<file path="src/rtl/multi_ctrl.sv">
// Main control FSM for the multicycle MIPS core: sequences IF/ID/EX/MEM/WB and
// decodes every datapath enable and select from the current state and the IR fields.
module multi_ctrl #(
    parameter int CNT_WIDTH = 32
) (
    input  logic                 clk,
    input  logic                 rst_n,
    input  logic [5:0]           opcode,
    input  logic [5:0]           funct,
    input  logic                 zero,
    input  logic                 dmem_ready,
    output logic                 pc_we,
    output logic [1:0]           pc_src,
    output logic                 ir_we,
    output logic                 ext_type,
    output logic                 alu_src,
    output logic [1:0]           alu_op,
    output logic                 reg_we,
    output logic [1:0]           reg_dst,
    output logic [1:0]           mem_to_reg,
    output logic                 dmem_req,
    output logic                 dmem_we,
    output logic                 illegal,
    output logic [2:0]           state,
    output logic [CNT_WIDTH-1:0] retired
);

    localparam logic [5:0] OP_RTYPE = 6'h00;
    localparam logic [5:0] OP_ORI   = 6'h0D;
    localparam logic [5:0] OP_LUI   = 6'h0F;
    localparam logic [5:0] OP_LW    = 6'h23;
    localparam logic [5:0] OP_SW    = 6'h2B;
    localparam logic [5:0] OP_BEQ   = 6'h04;
    localparam logic [5:0] OP_J     = 6'h02;
    localparam logic [5:0] OP_JAL   = 6'h03;
    localparam logic [5:0] FN_ADDU  = 6'h21;
    localparam logic [5:0] FN_SUBU  = 6'h23;

    localparam logic [1:0] ALU_ADD = 2'd0;
    localparam logic [1:0] ALU_SUB = 2'd1;
    localparam logic [1:0] ALU_OR  = 2'd2;
    localparam logic [1:0] ALU_LUI = 2'd3;

    typedef enum logic [2:0] {
        S_IF  = 3'd0,
        S_ID  = 3'd1,
        S_EX  = 3'd2,
        S_MEM = 3'd3,
        S_WB  = 3'd4
    } state_t;

    state_t               state_q;
    state_t               state_d;
    logic                 retire;
    logic [CNT_WIDTH-1:0] retired_q;

    logic is_rtype, is_addu, is_subu, is_ori, is_lui;
    logic is_lw, is_sw, is_beq, is_j, is_jal, legal, ext_sign;

    assign is_rtype = (opcode == OP_RTYPE);
    assign is_addu  = is_rtype && (funct == FN_ADDU);
    assign is_subu  = is_rtype && (funct == FN_SUBU);
    assign is_ori   = (opcode == OP_ORI);
    assign is_lui   = (opcode == OP_LUI);
    assign is_lw    = (opcode == OP_LW);
    assign is_sw    = (opcode == OP_SW);
    assign is_beq   = (opcode == OP_BEQ);
    assign is_j     = (opcode == OP_J);
    assign is_jal   = (opcode == OP_JAL);
    assign legal    = is_addu | is_subu | is_ori | is_lui | is_lw | is_sw |
                      is_beq | is_j | is_jal;
    assign ext_sign = is_lw | is_sw | is_beq;

    always_ff @(posedge clk or negedge rst_n) begin
        if (!rst_n) begin
            state_q   <= S_IF;
            retired_q <= '0;
        end else begin
            state_q <= state_d;
            if (retire) begin
                retired_q <= retired_q + CNT_WIDTH'(1);
            end
        end
    end

    always_comb begin
        state_d    = S_IF;
        retire     = 1'b0;
        pc_we      = 1'b0;
        pc_src     = 2'd0;
        ir_we      = 1'b0;
        ext_type   = 1'b0;
        alu_src    = 1'b0;
        alu_op     = ALU_ADD;
        reg_we     = 1'b0;
        reg_dst    = 2'd0;
        mem_to_reg = 2'd0;
        dmem_req   = 1'b0;
        dmem_we    = 1'b0;
        illegal    = 1'b0;

        case (state_q)
            S_IF: begin
                ir_we   = 1'b1;
                pc_we   = 1'b1;
                state_d = S_ID;
            end
            S_ID: begin
                ext_type = ext_sign;
                if (!legal) begin
                    illegal = 1'b1;
                    state_d = S_IF;
                end else if (is_j || is_jal) begin
                    pc_we   = 1'b1;
                    pc_src  = 2'd2;
                    retire  = 1'b1;
                    state_d = S_IF;
                    if (is_jal) begin
                        reg_we     = 1'b1;
                        reg_dst    = 2'd2;
                        mem_to_reg = 2'd2;
                    end
                end else begin
                    state_d = S_EX;
                end
            end
            S_EX: begin
                ext_type = ext_sign;
                if (is_rtype) begin
                    alu_op  = is_subu ? ALU_SUB : ALU_ADD;
                    state_d = S_WB;
                end else if (is_ori) begin
                    alu_src = 1'b1;
                    alu_op  = ALU_OR;
                    state_d = S_WB;
                end else if (is_lui) begin
                    alu_op  = ALU_LUI;
                    state_d = S_WB;
                end else if (is_lw || is_sw) begin
                    alu_src = 1'b1;
                    state_d = S_MEM;
                end else if (is_beq) begin
                    alu_op  = ALU_SUB;
                    pc_we   = zero;
                    pc_src  = 2'd1;
                    retire  = 1'b1;
                    state_d = S_IF;
                end
            end
            S_MEM: begin
                ext_type = ext_sign;
                dmem_req = 1'b1;
                dmem_we  = is_sw;
                if (!dmem_ready) begin
                    state_d = S_MEM;
                end else if (is_lw) begin
                    state_d = S_WB;
                end else begin
                    retire  = 1'b1;
                    state_d = S_IF;
                end
            end
            S_WB: begin
                ext_type   = ext_sign;
                reg_we     = 1'b1;
                reg_dst    = {1'b0, is_rtype};
                mem_to_reg = {1'b0, is_lw};
                retire     = 1'b1;
                state_d    = S_IF;
            end
            default: state_d = S_IF;
        endcase

        // Reset holds state at IF, whose enables would otherwise be active.
        if (!rst_n) begin
            pc_we      = 1'b0;
            pc_src     = 2'd0;
            ir_we      = 1'b0;
            ext_type   = 1'b0;
            alu_src    = 1'b0;
            alu_op     = ALU_ADD;
            reg_we     = 1'b0;
            reg_dst    = 2'd0;
            mem_to_reg = 2'd0;
            dmem_req   = 1'b0;
            dmem_we    = 1'b0;
            illegal    = 1'b0;
        end
    end

    assign state   = state_q;
    assign retired = retired_q;

endmodule

</file>
<file path="config.mk">
export PLATFORM = asap7
export DESIGN_NAME = multi_ctrl
export DESIGN_NICKNAME = d
export VERILOG_FILES = /design/src/rtl/multi_ctrl.sv
export SDC_FILE = /design/constraint.sdc
export NUM_CORES = 1
export LEC_CHECK = 0
export ABC_AREA = 1
export BUFFER_PORTS_ARGS = -buffer_cell BUFx2_ASAP7_75t_R
export CORE_MARGIN = 1
export CORE_UTILIZATION = 63
export CORNER = TC
export CTS_BUF_LIST = BUFx4_ASAP7_75t_R
export DETAILED_ROUTE_END_ITERATION = 12
export PLACE_DENSITY = 0.94
export REMOVE_ABC_BUFFERS = 1
export SYNTH_ARGS = -nofsm -noshare
export SYNTH_HDL_FRONTEND = slang
export SYNTH_SLANG_ARGS = --single-unit
</file>
<file path="constraint.sdc">
# times in ps, capacitances in fF
create_clock -name clk -period 710 [get_ports clk]
set_clock_uncertainty 5 [all_clocks]
set_input_delay 71 -clock clk [delete_from_list [all_inputs] [get_ports clk]]
set_output_delay 71 -clock clk [all_outputs]
set_load 2 [all_outputs]
</file>
<file path="asap7_excerpts/config.mk">
# Excerpt of asap7/config.mk
# A value set with ?= is a default, which the design's own settings replace.
export DONT_USE_CELLS          = *x1p*_ASAP7* *xp*_ASAP7*
export DONT_USE_CELLS          += SDF* ICG*
export IO_PLACER_H             ?= M4
export IO_PLACER_V             ?= M5
export PLACE_DENSITY ?= 0.60
export MIN_ROUTING_LAYER       ?= M2
export MIN_CLK_ROUTING_LAYER   ?= M4
export MAX_ROUTING_LAYER       ?= M7
</file>
<file path="asap7_excerpts/tech.lef">
# Excerpt of asap7/lef/asap7_tech_1x_201209.lef
LAYER M1
  TYPE ROUTING ;
  DIRECTION VERTICAL ;
  PITCH 0.036 ;
  WIDTH 0.018 ;
END M1
LAYER M2
  TYPE ROUTING ;
  DIRECTION HORIZONTAL ;
  WIDTH 0.018 ;
  PITCH 0.045 0.036 ;
END M2
LAYER M3
  TYPE ROUTING ;
  DIRECTION VERTICAL ;
  PITCH 0.036 ;
  WIDTH 0.018 ;
END M3
LAYER M4
  TYPE ROUTING ;
  DIRECTION HORIZONTAL ;
  PITCH 0.048 ;
  WIDTH 0.024 ;
END M4
LAYER M5
  TYPE ROUTING ;
  DIRECTION VERTICAL ;
  PITCH 0.048 ;
  WIDTH 0.024 ;
END M5
LAYER M6
  TYPE ROUTING ;
  DIRECTION HORIZONTAL ;
  PITCH 0.064 ;
  WIDTH 0.032 ;
END M6
LAYER M7
  TYPE ROUTING ;
  DIRECTION VERTICAL ;
  PITCH 0.064 ;
  WIDTH 0.032 ;
  TYPE ROUTING ;
  DIRECTION VERTICAL ;
END M7
# Excerpt of asap7/lef/asap7sc7p5t_28_R_1x_220121a.lef
SITE asap7sc7p5t
  CLASS CORE ;
  SIZE 0.054 BY 0.270 ;
END asap7sc7p5t
</file>
<file path="asap7_excerpts/setRC.tcl">
# Excerpt of asap7/setRC.tcl
# kohm/um and fF/um, for estimates until the routed wires are extracted.
set_layer_rc -layer M2 -resistance 4.62311E-02 -capacitance 1.84542E-01
set_layer_rc -layer M3 -resistance 3.63251E-02 -capacitance 1.53955E-01
set_layer_rc -layer M4 -resistance 2.03083E-02 -capacitance 1.89434E-01
set_layer_rc -layer M5 -resistance 1.93005E-02 -capacitance 1.71593E-01
set_layer_rc -layer M6 -resistance 1.18619E-02 -capacitance 1.76146E-01
set_layer_rc -layer M7 -resistance 1.25311E-02 -capacitance 1.47030E-01
set_wire_rc -signal -resistance 3.23151E-02 -capacitance 1.73323E-01
set_wire_rc -clock -resistance 5.13971E-02 -capacitance 1.44549E-01
</file>
<file path="asap7_excerpts/cells.lib">
/* An excerpt, not the whole library; the values are those that the flow read. It holds, for a
   selection of cell families, the type with the most instances after synthesis of run 1. Some cells
   of the worst setup path after synthesis of run 1 are included. Delay tables are given for some
   arcs of that path. Further tables are examples, with their first few index points only. Units and
   nominal conditions, the same in each file, are given once. Other cells, attributes and tables are
   omitted. */
/* asap7/lib/NLDM/asap7sc7p5t_INVBUF_RVT_TT_nldm_220122.lib.gz */
library (asap7sc7p5t_INVBUF_RVT_TT_nldm_211120) {
  delay_model : table_lookup;
  capacitive_load_unit (1,ff);
  leakage_power_unit : "1pW";
  time_unit : "1ps";
  voltage_unit : "1V";
  nom_temperature : 25;
  nom_voltage : 0.7;
  operating_conditions (PVT_0P7V_25C) {
    process : 1;
    temperature : 25;
    voltage : 0.7;
  }
  lu_table_template (delay_template_7x7_x1) {
    variable_1 : input_net_transition;
    variable_2 : total_output_net_capacitance;
  }
  cell (INVx1_ASAP7_75t_R) {
    area : 0.04374;
    leakage_power () {
      value : 51.1588;
    }
    pin (Y) {
      direction : output;
      function : "!A";
      timing () {
        related_pin : "A";
        timing_sense : negative_unate;
        timing_type : combinational;
        cell_rise (delay_template_7x7_x1) {
          index_1 ("5, 10, 20, 40, 80, 160, 320");
          index_2 ("0.72, 1.44, 2.88, 5.76, 11.52, 23.04, 46.08");
          values ( \
            "6.90715, 9.84125, 15.5755, 26.9756, 49.6911, 95.0852, 185.841", \
            "8.69936, 11.6159, 17.3129, 28.738, 51.4415, 96.774, 187.526", \
            "11.5932, 15.2686, 21.1646, 32.4575, 55.0418, 100.506, 191.151", \
            "15.6899, 20.6986, 28.2361, 39.9619, 62.513, 107.798, 198.791", \
            "21.0838, 28.1233, 38.7407, 54.3196, 77.9532, 123.03, 213.516", \
            "28.5652, 38.3047, 53.061, 74.7708, 106.1, 154.007, 243.749", \
            "38.8422, 52.0426, 72.259, 102.852, 146.785, 210.057, 305.864" \
          );
        }
      }
    }
    pin (A) {
      direction : input;
      capacitance : 0.619928;
      rise_capacitance : 0.619928;
      fall_capacitance : 0.619647;
    }
  }
}
/* asap7/lib/NLDM/asap7sc7p5t_OA_RVT_TT_nldm_211120.lib.gz */
library (asap7sc7p5t_OA_RVT_TT_nldm_211120) {
  cell (OAI21x1_ASAP7_75t_R) {
    area : 0.11664;
    leakage_power () {
      value : 140.085;
    }
    pin (Y) {
      direction : output;
      function : "(!A1 * !A2) + (!B)";
    }
    pin (A1) {
      direction : input;
      capacitance : 1.1124;
      rise_capacitance : 1.1124;
      fall_capacitance : 1.09705;
    }
    pin (A2) {
      direction : input;
      capacitance : 0.952497;
      rise_capacitance : 0.952497;
      fall_capacitance : 0.952422;
    }
    pin (B) {
      direction : input;
      capacitance : 1.25069;
      rise_capacitance : 1.24855;
      fall_capacitance : 1.25069;
    }
  }
}
/* asap7/lib/NLDM/asap7sc7p5t_SEQ_RVT_TT_nldm_220123.lib */
library (asap7sc7p5t_SEQ_RVT_TT_nldm_220123) {
  power_lut_template (passive_power_template_7x1) {
    variable_1 : input_transition_time;
  }
  cell (DFFASRHQNx1_ASAP7_75t_R) {
    area : 0.37908;
    leakage_power () {
      value : 288.555;
    }
    pin (QN) {
      direction : output;
      function : "IQN";
    }
    pin (CLK) {
      direction : input;
      capacitance : 0.462899;
      rise_capacitance : 0.462899;
      fall_capacitance : 0.461096;
      internal_power () {
        when : "(!D * !RESETN * !SETN * !QN)";
        rise_power (passive_power_template_7x1) {
          index_1 ("5, 10, 20");
          values ( \
            "0.267014, 0.264108, 0.259228" \
          );
        }
      }
    }
    pin (D) {
      direction : input;
      capacitance : 0.561679;
      rise_capacitance : 0.561679;
      fall_capacitance : 0.558755;
    }
    pin (RESETN) {
      direction : input;
      capacitance : 0.73979;
      rise_capacitance : 0.73979;
      fall_capacitance : 0.737324;
    }
    pin (SETN) {
      direction : input;
      capacitance : 1.07945;
      rise_capacitance : 1.07724;
      fall_capacitance : 1.07945;
    }
    ff (IQN,IQNN) {
      clear : "!SETN";
      clocked_on : "CLK";
      next_state : "!D";
      preset : "!RESETN";
    }
  }
}
/* asap7/lib/NLDM/asap7sc7p5t_SIMPLE_RVT_TT_nldm_211120.lib.gz */
library (asap7sc7p5t_SIMPLE_RVT_TT_nldm_211120) {
  lu_table_template (delay_template_7x7_x1) {
    variable_1 : input_net_transition;
    variable_2 : total_output_net_capacitance;
  }
  cell (NAND2x1_ASAP7_75t_R) {
    area : 0.08748;
    leakage_power () {
      value : 91.2355;
    }
    pin (Y) {
      direction : output;
      function : "(!A) + (!B)";
    }
    pin (A) {
      direction : input;
      capacitance : 0.990183;
      rise_capacitance : 0.990183;
      fall_capacitance : 0.953971;
    }
    pin (B) {
      direction : input;
      capacitance : 0.990331;
      rise_capacitance : 0.988843;
      fall_capacitance : 0.990331;
    }
  }
  cell (NAND3x1_ASAP7_75t_R) {
    area : 0.16038;
    pin (Y) {
      direction : output;
      function : "(!A) + (!B) + (!C)";
      timing () {
        related_pin : "A";
        timing_sense : negative_unate;
        timing_type : combinational;
        cell_fall (delay_template_7x7_x1) {
          index_1 ("5, 10, 20, 40, 80, 160, 320");
          index_2 ("0.72, 1.44, 2.88, 5.76, 11.52, 23.04, 46.08");
          values ( \
            "7.00636, 9.10444, 13.1814, 21.2321, 37.3035, 69.4216, 133.634", \
            "8.51117, 10.5822, 14.6369, 22.7354, 38.8542, 70.974, 135.207", \
            "10.548, 13.2876, 17.7969, 25.8329, 41.9126, 73.9065, 138.127", \
            "13.0771, 16.8545, 22.8364, 32.2364, 48.2353, 80.3468, 144.316", \
            "15.7842, 20.8201, 29.0211, 41.6064, 60.9784, 93.1158, 156.771", \
            "18.0576, 25.0637, 36.195, 53.3133, 79.241, 117.729, 181.637", \
            "19.0048, 28.351, 43.2832, 66.4655, 101.282, 153.941, 232.671" \
          );
        }
      }
    }
    pin (A) {
      direction : input;
      capacitance : 1.29358;
      rise_capacitance : 1.29249;
      fall_capacitance : 1.29358;
    }
    pin (B) {
      direction : input;
      capacitance : 1.26033;
      rise_capacitance : 1.26033;
      fall_capacitance : 1.20717;
    }
    pin (C) {
      direction : input;
      capacitance : 1.208;
      rise_capacitance : 1.208;
      fall_capacitance : 1.14982;
    }
  }
  cell (NOR2x1_ASAP7_75t_R) {
    area : 0.08748;
    leakage_power () {
      value : 82.0628;
    }
    pin (Y) {
      direction : output;
      function : "(!A * !B)";
    }
    pin (A) {
      direction : input;
      capacitance : 1.00136;
      rise_capacitance : 0.963743;
      fall_capacitance : 1.00136;
    }
    pin (B) {
      direction : input;
      capacitance : 1.01718;
      rise_capacitance : 1.01718;
      fall_capacitance : 1.01471;
    }
  }
  cell (OR3x1_ASAP7_75t_R) {
    area : 0.08748;
    pin (Y) {
      direction : output;
      function : "(A) + (B) + (C)";
      timing () {
        related_pin : "B";
        timing_sense : positive_unate;
        timing_type : combinational;
        cell_fall (delay_template_7x7_x1) {
          index_1 ("5, 10, 20, 40, 80, 160, 320");
          index_2 ("0.72, 1.44, 2.88, 5.76, 11.52, 23.04, 46.08");
          values ( \
            "27.4302, 31.0292, 36.947, 47.2419, 66.3424, 103.807, 178.462", \
            "28.5706, 32.1562, 38.094, 48.3869, 67.5059, 104.964, 179.622", \
            "30.9661, 34.5532, 40.4876, 50.7821, 69.9154, 107.366, 182.025", \
            "35.4464, 39.0772, 45.0603, 55.3883, 74.5117, 111.955, 186.613", \
            "42.1911, 46.0072, 52.2006, 62.8343, 82.1971, 119.682, 194.327", \
            "52.2049, 56.285, 62.7755, 73.5906, 93.0974, 131.046, 205.641", \
            "67.7803, 72.1708, 79.2073, 90.3937, 110.074, 147.822, 223.104" \
          );
        }
      }
    }
    pin (A) {
      direction : input;
      capacitance : 0.591509;
      rise_capacitance : 0.591509;
      fall_capacitance : 0.589412;
    }
    pin (B) {
      direction : input;
      capacitance : 0.553062;
      rise_capacitance : 0.541743;
      fall_capacitance : 0.553062;
    }
    pin (C) {
      direction : input;
      capacitance : 0.553348;
      rise_capacitance : 0.540973;
      fall_capacitance : 0.553348;
    }
  }
}
</file>
The excerpt's cells in the synthesized netlist of run 1
{ "synth_cell_usage": {"columns": ["cell_type", "count", "total_area_um2"], "rows": [
  ["NAND2x1", 78, 6.823],
  ["NOR2x1", 62, 5.424],
  ["INVx1", 57, 2.493],
  ["DFFASRHQNx1", 35, 13.268],
  ["OAI21x1", 32, 3.732],
  ["NAND3x1", 12, 1.925],
  ["OR3x1", 4, 0.350],
  ["other types (24)", 105, 13.384],
  ["all cells", 385, 47.400]
]} }

Slew, load and delay along the worst setup path after synthesis of run 1
OpenSTA, ideal clock, no wires.
{ "synth_launch": {"kind": "register -> output", "launch_clk_at_ps": 0.0} }
{ "synth_arcs": {"columns": ["cell_type", "arc", "edge_in_out", "input_transition_ps", "fanout", "load_cap_fF", "arc_delay_ps"], "rows": [
  ["DFFASRHQNx1", "CLK->QN", "rise->fall", 0.0, 5, 6.22, 80.6],
  ["INVx5", "A->Y", "fall->rise", 59.3, 7, 8.04, 24.8],
  ["NAND3x1", "A->Y", "rise->fall", 28.7, 2, 3.08, 20.6],
  ["INVx3", "A->Y", "fall->rise", 31.8, 6, 6.54, 21.8],
  ["NAND2x1", "B->Y", "rise->fall", 26.4, 2, 1.55, 14.7],
  ["OR3x1", "B->Y", "fall->fall", 17.3, 2, 1.77, 35.3],
  ["INVx1", "A->Y", "fall->rise", 19.0, 2, 2.56, 19.4],
  ["AO21x1", "A1->Y", "rise->rise", 26.4, 1, 2.00, 26.7]
]} }
{ "synth_capture": {"arrival_time_ps": 244.0, "t_required_ps": 634.0, "path_slack_ps": 390.0} }

==> results.ini, run 1 <==
[pwr]
switching_share=0.472
power.share.combinational=0.510
seq_power_share=0.380
clkPwrFrac=0.110
ir_drop_v=0.00147
p_int_uw=175
p_leak_uw=0.0373
switchingPower_uw=156
power_uw=331
power_density_mw_per_mm2=6020

[setup_path]
path_class=reg -> out
arrival_ps=332
worstPathRequired_ps=634
endpoint_kind=output port
cp-startpoint=state[1]
worstPathMaxFanout=7
r2r-start=state[1]
worst_setup_path_start_kind=flip-flop

[sta]
max_clock_freq_ghz=2.45
hold_viol=0
worst_pin_slew_ps=196
period_needed_ps=408
setup_viol=0
slew_violations=0
slew_headroom=0.389
rsz0062_at_grt=no
setup_slack_ps=302
setup_tns_ps=0
fin_crit_sh=0.574

[routing]
drtPass1Iterations=3
drt_iter0_drc=89
ant_nets=0
wl_per_cell_um=1.53
num_vias=3338
avgViaCountPerCell=6.11
drc=0
finalWirelength_um=836

[clocking]
cts_tree=built
post_cts_resized=0
hold_buffers=0
clk_pin_slew_ps=25
cts_root_buffer=BUFx4
cts_inserted_buffers=5
cts.path.max_buffers=2
cts_setup_buffers=0
cts-htree-levels=2
cts_num_sinks=35
clk_latency_ps=57

[logic_synthesis]
synth-simple-area-share=0.445
synth_fa_ha_area_frac=0
syn_area_per_cell_um2=0.123
yosysWarnings=1
synth_common_cells=78 x NAND2x1, 62 x NOR2x1, 57 x INVx1
synth_xor_area_frac=0.0778
synth_seq_cells=35
post-synth-top-area-cell=DFFASRHQNx1
synthTopCellsByArea=DFFASRHQNx1 28%, NAND2x1 14%, NOR2x1 11%
yosysUniqueCellTypes=31
synth_comb_area_leader=simple AND/OR/NAND/NOR gates
syn_inst=385
synth_most_common_cell=NAND2x1
synth-compound-area-share=0.106
async_flop_share=1.00
synth_seq_area_share=0.280
synth_top_area_share=0.280
synth-main-ff-cell=DFFASRHQNx1
synth_area_um2=47.4

[final_layout]
nNetsFinal=499
num_antenna_cells=0
drive_gt1_frac=0.269
final_core_utilization=0.761
multi_input_area_um2=29.8
syn_to_final_growth_pct=16.1
fill_cells=379
seqCellArea_um2=13.3

[global_route]
overflow=0
grt_pass1_vias=3173
track_usage=0.0946
grt_max_degree=44
grt_pass1_wl_mm=1.40

[place]
finalWeightedCongestion=0.565
portBuffers=66
place_ws_ps=328
dp_hpwl_um=678

[floorplan]
die-height_um=10.7
initial_core_util=0.655
row_count=31
boundaryPins=67
die_x_um=10.7
core-area_um2=72.3
die_area_um2=114

[flow_run]
drv_cap=0

[run_status]
status=completed

[worst_hold_path]
hp-class=in -> async

==> power by group through the flow <==
stage          sequential, uW  clock (uW)  combinational (uW)
6_report                  126        36.4                 169
5_1_grt                   128        38.5                 177
4_1_cts                   126        36.5                 170
3_5_place_dp              127           0                 169
3_3_place_gp              127           0                 167
2_1_floorplan             122           0                 131
==> worst paths after layout <==
check / slack (ps) / endpoint / depth (start not counted)
setup / recovery: 302 / pc_we / 8
hold / removal: 41 / retired[2] / 1
setup reg to reg: 368 / retired[20] / 7
hold reg to reg: 58 / retired[5] / 1
max in group asynchronous: 622 / retired[18] / 1
min in group clk: 48 / state[0] / 4
==> state kept, by name, summed over array words and instances (netlist names) <==
name     cells
state        3
retired     32
==> cells by family after synthesis <==
logic type,Yosys count
AOI/OAI and AO/OA,44
xor gates and xnor gates,23
buffers and inverters,73
DFF,35
other,1
and+or+nand+nor,209
==> per-layer routing <==
layer | GRT usage | share of wire | wire (um) | up-vias
M4 | 0.0278 | 0.099 | 83 | 40
M5 | 0.0311 | 0.037 | 31 | 0
M1 | - | - | - | 1336
M6 | 0 | 0 | 0 | 0
M3 | 0.192 | 0.50 | 414 | 195
M2 | 0.210 | 0.37 | 307 | 1767
M7 | 0 | 0 | 0 | -
==> metrics by stage <==
step,instance area [um^2],hold WS [ps],instances
after floorplan,47.6,44.8,409
after global placement,54.3,58.8,538
after detailed placement,54.3,59.2,538
after CTS,55.0,42.0,546
after global routing,55.0,43.5,546
final,55.0,41.0,546
==> final cells by class <==
cell class                 instances  share of cell area
multi-input combinational        276               0.542
clock inverter                     3             0.00424
clock buffer                       5             0.00927
tie                               35              0.0278
inverter                          63              0.0535
timing repair buffer              67              0.0890
sequential                        35               0.241
tap                               62              0.0329
==> worst max-delay path, cell delays in order, from the launching register on <==
cell	delay [ps]
DFFASRHQNx1	91
INVx5	25
NAND3x1	22
INVx3	24
NAND2x1	17
OR3x1	40
INVx1	15
AO21x1	19
BUFx2	20
==> placed cells by master (no fill, tap or decap), drive strengths merged <==
cell type and count:
NAND2 85, BUF 72, NOR2 68, INV 66, DFFASRHQN 35, TIEHI 35
OAI21 32, XOR2 23, AND3 16, NAND3 14, NOR3 10, AND2 6
AOI21 5, OR3 4, AO21 3, AND4 3, OA21 3, OR2 2
AOI22 1, OR4 1
Note: power is estimated with default switching activity, not from simulation.
==> run 2, diff against run 1 <==
CORE_UTILIZATION = 58   (was 63)
PLACE_DENSITY = 0.88   (was 0.94)
clock period = 383 ps   (was 710 ps; I/O delays follow)
==> run 2 against run 1 <==
Die area is 7.0% higher. Global-route usage is 0.51 points lower. Sequential share of layout area is 0.22 points lower. Via count is 1.9% higher. Critical path depth stayed put. Highest routed layer unchanged.
==> results.ini, run 2 (synthesized netlist as in run 1, its figures left out) <==
[run_status]
status=completed

[global_route]
overflow=0  ; unchanged
grt_pass1_vias=3249  ; +2.4%
track_usage=0.0895  ; -0.00510
grt_pass1_wl_mm=1.46  ; +3.9%
grt_max_degree=31  ; -30%

[setup_path]
cp-startpoint=state[1]
endpoint_kind=output port
path_class=reg -> out
r2r-start=state[1]
worstPathMaxFanout=7  ; unchanged
arrival_ps=319  ; -13 ps
worst_setup_path_start_kind=flip-flop
worstPathRequired_ps=340  ; -294 ps

[sta]
setup_viol=0  ; unchanged
hold_viol=0  ; unchanged
worst_pin_slew_ps=86.3  ; -109 ps
slew_headroom=0.730  ; +0.341
slew_violations=0  ; unchanged
holdWs_ps=19.9  ; -21.1 ps
setup_slack_ps=21.0  ; -281 ps
period_needed_ps=362
setup_tns_ps=0  ; unchanged
max_clock_freq_ghz=2.76
rsz0062_at_grt=no
fin_crit_sh=0.945

[final_layout]
drive_gt1_frac=0.273  ; +0.00451
syn_to_final_growth_pct=17.2
fill_cells=460  ; +21%
nNetsFinal=504  ; +1.0%
layout_commonest_cell=NAND2x1
final_cells=553  ; +1.3%
final_core_utilization=0.695  ; -0.0656
layout_common_cells=78 x NAND2x1, 68 x BUFx2, 62 x NOR2x1
largest_register_ffs=32  ; unchanged
num_antenna_cells=0  ; unchanged

[clocking]
cts.path.max_buffers=2  ; unchanged
cts_num_sinks=35  ; unchanged
clk_pin_slew_ps=19  ; -5 ps
cts_tree=built
cts-htree-levels=2  ; unchanged
clk_latency_ps=54  ; -3 ps
cts_inserted_buffers=5  ; unchanged
hold_buffers=2  ; +2
post_cts_resized=0  ; unchanged
cts_setup_buffers=0  ; unchanged
cts_root_buffer=BUFx4

[floorplan]
boundaryPins=67  ; unchanged
core-area_um2=79.9  ; +10%
initial_core_util=0.593  ; -0.0620
die_x_um=11.0  ; +3.4%
row_count=33  ; +6.5%
die-height_um=11.0  ; +3.4%
die_area_um2=122  ; +7.0%

[place]
place_ws_ps=71.9  ; -256 ps
finalWeightedCongestion=0.580  ; +2.8%
dp_hpwl_um=726  ; +7.0%
dp.cells=545  ; +1.3%
portBuffers=66  ; unchanged

[pwr]
p_leak_uw=0.0382  ; +2.3%
ir_drop_v=0.00271  ; +84%
power_density_mw_per_mm2=11000  ; +82%

[routing]
drt_iter0_drc=58  ; -35%
wl_per_cell_um=1.58  ; +2.9%
ant_nets=0  ; unchanged
drc=0  ; unchanged
avgViaCountPerCell=6.15  ; +0.57%
num_vias=3400  ; +1.9%
finalWirelength_um=871  ; +4.2%
drtPass1Iterations=2  ; -1

[worst_hold_path]
hold_start=dmem_ready
hp-class=in -> reg

[flow_run]
drv_cap=0  ; unchanged

[run 2: routing by layer]
layer / up-vias / global-route usage / routed length [um]
M4: 40 / 0.0200 / 78
M7: - / 0 / 0
M2: 1828 / 0.196 / 316
M1: 1344 / - / -
M6: 0 / 0 / 0
M5: 0 / 0.0232 / 29
M3: 188 / 0.194 / 447
[run 2: power breakdown]
part | leakage (uW) | switching (uW) | total (uW) | internal [uW]
clock network | 0.000716 | 32.7 | 61.0 | 28.3
registers | 0.00581 | 77.7 | 234 | 156
logic | 0.0317 | 172 | 314 | 142
[run 2: final cells by class]
type / instances / area (um^2) / area share
well taps: 66 / 1.92 / 0.0347
tie cells: 35 / 1.53 / 0.0276
multi-input cells: 276 / 29.8 / 0.537
inverters: 63 / 2.95 / 0.0530
clock buffers: 6 / 0.612 / 0.0110
flip-flops and latches: 35 / 13.3 / 0.239
repair buffers: 72 / 5.42 / 0.0977
[run 2: worst max-delay path, stage by stage (launching register included)]
cell,delay (ps)
DFFASRHQNx1,89
INVx5,24
NAND3x1,22
INVx3,24
NAND2x1,16
OR3x1,36
INVx1,15
AO21x1,19
BUFx2,20
[run 2: worst paths after layout]
check | slack, ps | cells after the start | endpoint
hold / removal | 20 | 4 | state[0]
setup reg to reg | 71 | 8 | retired[22]
max in group asynchronous | 309 | 3 | retired[11]
hold reg to reg | 60 | 1 | retired[5]
min in group asynchronous | 23 | 3 | retired[4]
setup / recovery | 21 | 8 | pc_we
[run 2: stage by stage]
| stage | total power (uW) | instance area (um^2) |
|---|---|---|
| global route | 636 | 55.5 |
| detailed placement | 553 | 54.8 |
| floorplan | 469 | 47.6 |
| global placement | 546 | 54.8 |
| CTS | 613 | 55.5 |
| finish | 609 | 55.5 |
==> run 3, diff against run 2 <==
--- a/config.mk
+++ b/config.mk
@@ -13,5 +13,5 @@
 export CTS_BUF_LIST = BUFx4_ASAP7_75t_R
 export DETAILED_ROUTE_END_ITERATION = 12
-export PLACE_DENSITY = 0.88
+export PLACE_DENSITY = 0.84
 export REMOVE_ABC_BUFFERS = 1
 export SYNTH_ARGS = -nofsm -noshare
==> constraint.sdc (replaced) <==
# times in ps, capacitances in fF
create_clock -name clk -period 383 [get_ports clk]
set_clock_uncertainty 5 [all_clocks]
set_input_delay 57.45 -clock clk [delete_from_list [all_inputs] [get_ports clk]]
set_output_delay 57.45 -clock clk [all_outputs]
set_load 2 [all_outputs]
==> run 3 against run 2 <==
Sequential cell count unchanged. Cell area is 1.0% higher. Non-clock buffer count increased by 4. Combinational power is 3% higher. Die area unchanged. Critical endpoint unchanged.
==> results.ini, run 3 (synthesized netlist as in run 1, its figures left out) <==
[run_status]
status=completed

[final_layout]
layout_common_cells=78 x NAND2x1, 66 x BUFx2, 62 x NOR2x1
num_antenna_cells=0  ; unchanged
syn_to_final_growth_pct=18.3
final_core_utilization=0.702  ; +0.00694
drive_gt1_frac=0.282  ; +0.00885
layout_commonest_cell=NAND2x1
largest_register_ffs=32  ; unchanged
nNetsFinal=508  ; +0.79%
fill_cells=472  ; +2.6%

[setup_path]
worst_path_dominant_cell_family=flip-flops
worstPathMaxFanout=6  ; -1
slowest_stage=DFFASRHQNx1
slowest_delay_ps=84  ; -4 ps
endpoint_kind=output port
cp-startpoint=state[1]
arrival_ps=308  ; -11 ps
crit_chain=INVx5 > NAND3x1 > INVx3 > NAND2x1 > OR3x1 > INVx1 > AO21x1 > BUFx2
rrSetupSlack_ps=76  ; +6 ps
r2r-start=state[1]
cp_num_buf_inv=4  ; unchanged
worst_setup_path_start_kind=flip-flop
worstRegToRegCells=7  ; -1
worstPathRequired_ps=321  ; -19 ps
path_class=reg -> out
r2r_end=retired[0]

[routing]
drc=0  ; unchanged
wl_m2_um=327  ; +3.5%
drtPass1Iterations=3  ; +1
wl_m3_um=433  ; -3.1%
ant_nets=0  ; unchanged
num_vias=3345  ; -1.6%
m4_length_um=79  ; +1.3%
avgViaCountPerCell=5.98  ; -2.7%
wl_per_cell_um=1.55  ; -1.4%
drt_iter0_drc=71  ; +22%
highest_layer=M5
finalWirelength_um=868  ; -0.34%

[floorplan]
die-height_um=11.0  ; unchanged
row_count=33  ; unchanged
die_x_um=11.0  ; unchanged
initial_core_util=0.593  ; unchanged
core-area_um2=79.9  ; unchanged
boundaryPins=67  ; unchanged
die_area_um2=122  ; unchanged

[sta]
period_needed_ps=371  ; +8.55 ps
hold_viol=0  ; unchanged
slew_violations=0  ; unchanged
fin_crit_sh=0.968  ; +0.0223
max_clock_freq_ghz=2.70  ; -2.3%
setup_tns_ps=0  ; unchanged
setup_viol=0  ; unchanged
worst_pin_slew_ps=98.1  ; +11.8 ps
slew_headroom=0.694  ; -0.0369
rsz0062_at_grt=no

[clocking]
clk_latency_ps=55  ; about the same
cts-htree-levels=2  ; unchanged
cts_num_sinks=35  ; unchanged
clk_pin_slew_ps=21  ; +2 ps
post_cts_resized=0  ; unchanged
cts_root_buffer=BUFx4
cts_inserted_buffers=5  ; unchanged
cts_tree=built
cts.path.max_buffers=2  ; unchanged

[place]
finalWeightedCongestion=0.580  ; about the same
portBuffers=66  ; unchanged
dp_hpwl_um=718  ; -0.99%

[pwr]
p_leak_uw=0.0393  ; +2.9%
power_density_mw_per_mm2=11100  ; +0.76%
ir_drop_v=0.00267  ; -1.5%

[global_route]
grt_pass1_vias=3167  ; -2.5%
overflow=0  ; unchanged
grt_max_degree=31  ; unchanged
track_usage=0.0871  ; -0.00236
grt_pass1_wl_mm=1.41  ; -3.5%

[flow_run]
drv_cap=0  ; unchanged

[worst_hold_path]
hp-class=in -> async

==> run 3: changes by cell type in the layout (fill, tap and decap cells not counted), sizes merged <==
cell	previous run	this run
INV	63	65
BUF	78	82
==> run 3: final cells by class <==
cell class / count / area [um^2] / area share
Clock buffer: 6 / 0.612 / 0.0109
Clock inverter: 2 / 0.117 / 0.00208
Inverter: 63 / 2.95 / 0.0525
Multi-Input combinational cell: 276 / 29.8 / 0.532
Sequential cell: 35 / 13.3 / 0.237
Tap cell: 66 / 1.92 / 0.0343
Tie cell: 35 / 1.53 / 0.0273
Timing Repair Buffer: 76 / 5.86 / 0.104
==> run 3: through the flow <==
| step | area [um^2] | power (uW) | hold WS [ps] | cells | setup WS [ps] |
|---|---|---|---|---|---|
| 6_report | 56.1 | 620 | 3.22 | 559 | 12.4 |
| 5_1_grt | 56.1 | 645 | 1.58 | 559 | 2.69 |
| 4_1_cts | 55.6 | 618 | 1.65 | 554 | 0.315 |
| 3_5_place_dp | 54.9 | 553 | 61.1 | 546 | 62.1 |
| 3_3_place_gp | 54.9 | 546 | 58.9 | 546 | 67.1 |
| 2_1_floorplan | 47.6 | 469 | 31.3 | 409 | -1.99 |
==> run 3: metal layers <==
| metal | global-route usage | vias to the layer above |
|---|---|---|
| M5 | 0.0225 | 0 |
| M3 | 0.185 | 176 |
| M1 | - | 1355 |
| M7 | 0 | - |
| M2 | 0.194 | 1778 |
| M4 | 0.0210 | 36 |
| M6 | 0 | 0 |
==> run 3: worst max-delay path by stage <==
stage | endpoint | slack, ps | depth (start not counted)
2_1_floorplan | retired[5] | -2 | 8
3_3_place_gp | pc_we | 67 | 8
3_5_place_dp | pc_we | 62 | 8
4_1_cts | pc_we | 0.3 | 8
5_1_grt | pc_we | 3 | 8
6_report | pc_we | 12 | 8
==> run 3: timing repair <==
action / in CTS / in global routing
hold buffers: 0 / 0
setup buffers: 0 / 5
setup endpoints to repair: 0 / 1
==> run 3: report_power, final <==
group	switching (uW)	total (uW)	internal (uW)
Sequential	73.8	230	156
Clock	36.2	65.7	29.5
Combinational	177	324	147
